<file path="src/rtl/golden_nonce_fifo_pkg.sv">
// Shared nonce definitions used by the golden-nonce FIFO and the miner cores.
// Holds the nonce width, the miner idle value and the nonce adjust helper.
package golden_nonce_fifo_pkg;

   localparam int NONCE_W = 32;

   typedef logic [NONCE_W-1:0] nonce_t;

   // A miner parks its golden-nonce register at this value when it has no result.
   localparam nonce_t IDLE_NONCE = '0;

   function automatic nonce_t nonce_adjust(input nonce_t raw, input nonce_t adj);
      return raw + adj;
   endfunction

endpackage

</file>
<file path="src/rtl/golden_nonce_fifo_nonce_ram.sv">
// DEPTH x NONCE_W storage for the golden-nonce FIFO: one synchronous write port
// and one registered read port, written so it maps onto block RAM.
module nonce_ram
   import golden_nonce_fifo_pkg::*;
#(
   parameter int DEPTH = 8
) (
   input  logic                     clk,
   input  logic                     wr_en_i,
   input  logic [$clog2(DEPTH)-1:0] wr_addr_i,
   input  nonce_t                   wr_data_i,
   input  logic [$clog2(DEPTH)-1:0] rd_addr_i,
   output nonce_t                   rd_data_o
);

   nonce_t mem_q [DEPTH];
   nonce_t rd_data_q;

   always_ff @(posedge clk) begin
      if (wr_en_i) begin
         mem_q[wr_addr_i] <= wr_data_i;
      end
   end

   // Read-during-write to the same address returns the old word; the FIFO
   // control bypasses that case itself.
   always_ff @(posedge clk) begin
      rd_data_q <= mem_q[rd_addr_i];
   end

   assign rd_data_o = rd_data_q;

endmodule

</file>
<file path="src/rtl/golden_nonce_fifo.sv">
// Captures each new nonzero golden nonce from a miner core into a small
// first-word-fall-through FIFO with a sticky overflow flag.
module golden_nonce_fifo
   import golden_nonce_fifo_pkg::*;
#(
   parameter int     DEPTH     = 8,
   parameter nonce_t NONCE_ADJ = 32'd0
) (
   input  logic                   clk,
   input  logic                   reset,
   input  logic                   clear,
   input  nonce_t                 golden_nonce,
   input  logic                   rd_en,
   output nonce_t                 rd_data,
   output logic                   rd_valid,
   output logic [$clog2(DEPTH):0] count,
   output logic                   overflow
);

   localparam int AW = $clog2(DEPTH);
   localparam int CW = AW + 1;

   nonce_t          last_q, last_d;
   logic [AW-1:0]   rd_ptr_q, rd_ptr_d;
   logic [AW-1:0]   wr_ptr_q, wr_ptr_d;
   logic [CW-1:0]   count_q, count_d;
   logic            overflow_q, overflow_d;
   logic            bypass_q, bypass_d;
   nonce_t          bypass_data_q, bypass_data_d;

   logic            pop;
   logic            full;
   logic            changed;
   logic            capture;
   logic            push;
   logic            drop;
   logic            ram_wr_en;
   nonce_t          push_data;
   nonce_t          ram_rd_data;

   assign pop       = rd_en && (count_q != '0);
   assign full      = (count_q == CW'(DEPTH));
   assign changed   = (golden_nonce != last_q);
   assign capture   = changed && (golden_nonce != IDLE_NONCE);
   assign push      = capture && (!full || pop);
   assign drop      = capture && full && !pop;
   assign push_data = nonce_adjust(golden_nonce, NONCE_ADJ);

   always_comb begin
      last_d        = last_q;
      rd_ptr_d      = rd_ptr_q;
      wr_ptr_d      = wr_ptr_q;
      count_d       = count_q;
      overflow_d    = overflow_q;
      bypass_d      = 1'b0;
      bypass_data_d = bypass_data_q;
      ram_wr_en     = 1'b0;
      if (clear) begin
         last_d     = golden_nonce;
         rd_ptr_d   = '0;
         wr_ptr_d   = '0;
         count_d    = '0;
         overflow_d = 1'b0;
         bypass_d   = 1'b1;
      end else begin
         if (changed) begin
            last_d = golden_nonce;
         end
         if (pop) begin
            rd_ptr_d = rd_ptr_q + AW'(1);
         end
         if (push) begin
            ram_wr_en = reset;
            wr_ptr_d  = wr_ptr_q + AW'(1);
         end
         if (drop) begin
            overflow_d = 1'b1;
         end
         count_d = count_q + CW'(push) - CW'(pop);
         // The pushed word becomes the head; the RAM cannot show it yet.
         if (push && ((count_q - CW'(pop)) == '0)) begin
            bypass_d      = 1'b1;
            bypass_data_d = push_data;
         end
      end
   end

   always_ff @(posedge clk) begin
      if (!reset) begin
         last_q        <= IDLE_NONCE;
         rd_ptr_q      <= '0;
         wr_ptr_q      <= '0;
         count_q       <= '0;
         overflow_q    <= 1'b0;
         bypass_q      <= 1'b1;
         bypass_data_q <= '0;
      end else begin
         last_q        <= last_d;
         rd_ptr_q      <= rd_ptr_d;
         wr_ptr_q      <= wr_ptr_d;
         count_q       <= count_d;
         overflow_q    <= overflow_d;
         bypass_q      <= bypass_d;
         bypass_data_q <= bypass_data_d;
      end
   end

   nonce_ram #(
      .DEPTH(DEPTH)
   ) u_nonce_ram (
      .clk       (clk),
      .wr_en_i   (ram_wr_en),
      .wr_addr_i (wr_ptr_q),
      .wr_data_i (push_data),
      .rd_addr_i (rd_ptr_d),
      .rd_data_o (ram_rd_data)
   );

   assign rd_data  = bypass_q ? bypass_data_q : ram_rd_data;
   assign rd_valid = (count_q != '0);
   assign count    = count_q;
   assign overflow = overflow_q;

endmodule
</file>
<file path="config.mk">
export PLATFORM = asap7
export DESIGN_NAME = golden_nonce_fifo
export DESIGN_NICKNAME = d
export VERILOG_FILES = /design/src/rtl/golden_nonce_fifo_pkg.sv /design/src/rtl/golden_nonce_fifo_nonce_ram.sv /design/src/rtl/golden_nonce_fifo.sv
export SDC_FILE = /design/constraint.sdc
export NUM_CORES = 1
export LEC_CHECK = 0
export ABC_AREA = 1
export BUFFER_PORTS_ARGS = -buffer_cell BUFx2_ASAP7_75t_R
export CAP_MARGIN = 20
export CORE_UTILIZATION = 40
export CORNER = TC
export DETAILED_ROUTE_END_ITERATION = 12
export HOLD_SLACK_MARGIN = 3.0
export PLACE_DENSITY_LB_ADDON = 0.3
export REMOVE_ABC_BUFFERS = 1
export SLEW_MARGIN = 5
export SYNTH_ARGS = -nofsm -noshare
export SYNTH_HDL_FRONTEND = slang
export SYNTH_HIERARCHICAL = 1
export SYNTH_MINIMUM_KEEP_SIZE = 0
export SYNTH_SLANG_ARGS = --single-unit
</file>
<file path="constraint.sdc">
# times in ps, capacitances in fF
create_clock -name clk -period 490 [get_ports clk]
set_clock_uncertainty 20 [all_clocks]
set_input_delay 98 -clock clk [delete_from_list [all_inputs] [get_ports clk]]
set_output_delay 98 -clock clk [all_outputs]
set_load 10 [all_outputs]
</file>
==> qor.csv <==
metric,value,unit
number of core rows,93,
"slowest stage delay, CP",84,ps
H-Tree Level Count,1,
"Clk Latency, worst-skew pair",94,ps
CP top delay family,simple AND/OR/NAND/NOR gates,
DRT antenna net count,0,
synthesized cell area,257,um^2
post-synthesis cell type count,27,
unrepaired setup endpoints after global routing,false,
global-route wire length before repair,7950,um
count of final hold-check violations,0,
hold buffers post-CTS,0,
setup violators final,13,
Setup CP Type,reg2reg,
VDD IR max,0.00281,V
GPL Wtd Cong,0.540,
Multi-input gate area,130,um^2
hpwl dp,3430,um
synth warn,33,
CP cell instances,AND3x1 -> NAND2x1 -> AND3x1 -> INVx1 -> AND3x1 -> BUFx24 -> AND2x2 -> NOR2x1 -> OAI21x1 -> NAND2x1,
Hold WS,15.1,ps
max cap viols,0,
postcts setup bufs,0,
register area share after synthesis,0.413,
relative slew slack,-0.453,
CP bufs+invs,2,
die area,749,um^2
CTS buffer count,21,
Lkg Pwr,260,nW
share of layout cells above drive strength 1,0.270,
clock sinks,364,
"commonest non-fill, non-tap cell in the layout",DFFHQNx1,
Finished Layout Cells,2351,
area delta synth->final,7.42,%
critical path required time,546,ps
final instance area,276,um^2
top-area cell type share of the netlist area,0.413,
Vias per Instance,6.76,
HP Class,in2reg,
Layout fillers,3215,
crit share post-route,1.12,
# DRC,0,
Area after DPL,267,um^2
maximum net fanout on the critical path,149,
Starting DRT DRC Count,243,
fmax,1.83,GHz
io pins,74,
Buffers on Ports,73,
"Slowest-stage cell, CP",AND2x2,
# diodes,0,
Initial Util,0.405,
Mapped Avg Cell Area,0.126,um^2
total wire length,5180,um
"Clk pin slew, worst setup/hold paths",17,ps
CP Capture Type,flip-flop,
Slew Limit Fails,96,
CTS root buf,BUFx8,
grt total ovfl,0,
final setup margin,-56.7,ps
CTS max path bufs,3,
CTS tree,built,
die span in x,27.4,um
pwr dens,7860,nW/um^2
most frequent cells in the layout,"DFFHQNx1 (363), NAND2x1 (286), NOR2x1 (256), INVx1 (213), AO21x1 (169)",
post-CTS resize count,0,
pin count of the biggest net entering global routing,150,
Core Box Area,636,um^2
#FFs+latches synth,364,
measured slew at the worst slew-check pin,465,ps
failing checks,"slew limit, setup timing",
nets,2141,
Placed Cells,2314,
Die Ht,27.4,um
Via Count,15891,
CP dominant cell by count,AND3x1,
DRT Pass-1 Iters,4,
Mapped Cells,2050,
Yosys top cell by area,DFFHQNx1,
pre-CTS setup slack,13.2,ps
register area,106,um^2
vias in the first global route,14721,
fin crit period,547,ps
wire per inst,2.20,um
top post-synthesis cells by area,"DFFHQNx1 (41%), NAND2x1 (9.7%), NOR2x1 (8.7%)",
worst path arrival time,602,ps
outcome,finished with violations,
All-Layer GR Usage,0.0819,
CP startpoint kind,flip-flop,
-- final cells by class --
class                   count  share of cell area
repair buffers            154              0.0523
well taps                 233              0.0246
inverters                 222              0.0357
multi-input cells        1341               0.470
flip-flops and latches    364               0.384
clock buffers              37              0.0331
-- cell usage after synthesis --
cell	n
AND2x2	104
AND2x4	2
AND3x1	16
AND4x1	3
AO21x1	169
AO21x2	28
AOI21x1	100
BUFx12f	3
BUFx2	53
BUFx3	51
BUFx4f	1
BUFx5	1
BUFx6f	14
DFFHQNx1	364
FAx1	1
INVx1	216
INVx2	6
NAND2x1	286
NAND2x2	8
NAND3x1	3
NOR2x1	256
NOR2x2	4
OA21x2	128
OAI21x1	132
OR2x2	64
OR3x1	4
XOR2x2	33
-- per-layer routing --
layer / vias to the layer above / global-route usage / wire [um]
M3: 516 / 0.169 / 2520
M6: 0 / 0 / 0
M5: 0 / 0.0137 / 123
M2: 8785 / 0.203 / 2280
M1: 6509 / - / -
M4: 81 / 0.0110 / 253
M7: - / 0 / 0
-- path summary, 6_finish.rpt --
kind,from,end,slack [ps],cells after the start
worst min register to register,u_nonce_ram/mem_q[1][30],u_nonce_ram/mem_q[1][30],45,2
worst max-delay path,count[2],u_nonce_ram/rd_data_o[23],-57,10
worst max register to register,count[2],u_nonce_ram/rd_data_o[23],-57,10
worst min-delay path,golden_nonce[27],last_q[27],15,2
-- cell families (layout without fill, tap and decap cells) --
group	after synthesis	in the layout	share of synthesized area
buffers and inverters	345	413	0.0823
adder cells (fa/ha/maj)	1	1	0.000793
AO/OA/AOI/OAI	557	557	0.225
XOR/XNOR	33	33	0.0206
flip-flops	364	364	0.413
AND/OR/NAND/NOR	750	750	0.259
-- through the flow --
| step | utilization | TNS [ps] | power [mW] |
|---|---|---|---|
| final | 0.435 | -497 | 2.17 |
| after floorplan | - | -56734 | 1.47 |
| after global routing | 0.435 | 0 | 2.23 |
| after global placement | 0.420 | 0 | 1.50 |
| after detailed placement | 0.420 | 0 | 1.51 |
| after CTS | 0.435 | 0 | 2.18 |
-- flip-flops by register name (all words and copies together) (netlist names) --
signal / cells
u_nonce_ram/mem_q: 256
bypass_data_q: 32
last_q: 32
u_nonce_ram/rd_data_o: 32
count: 4
rd_ptr_q: 3
wr_ptr_q: 3
bypass_q: 1
overflow: 1
-- worst reg2reg max path: stages (launching register included) --
cell and delay [ps]:
DFFHQNx1 68, AND3x1 34, NAND2x1 22, AND3x1 36, INVx1 14, AND3x1 27
BUFx24 38, AND2x2 228, NOR2x1 16, OAI21x1 13, NAND2x1 16
-- power breakdown --
part	internal, mW	total (mW)	switching [mW]
combinational	0.193	0.413	0.220
clock	0.386	0.693	0.307
sequential	1.02	1.07	0.0436
(Power assumes the default switching activity.)
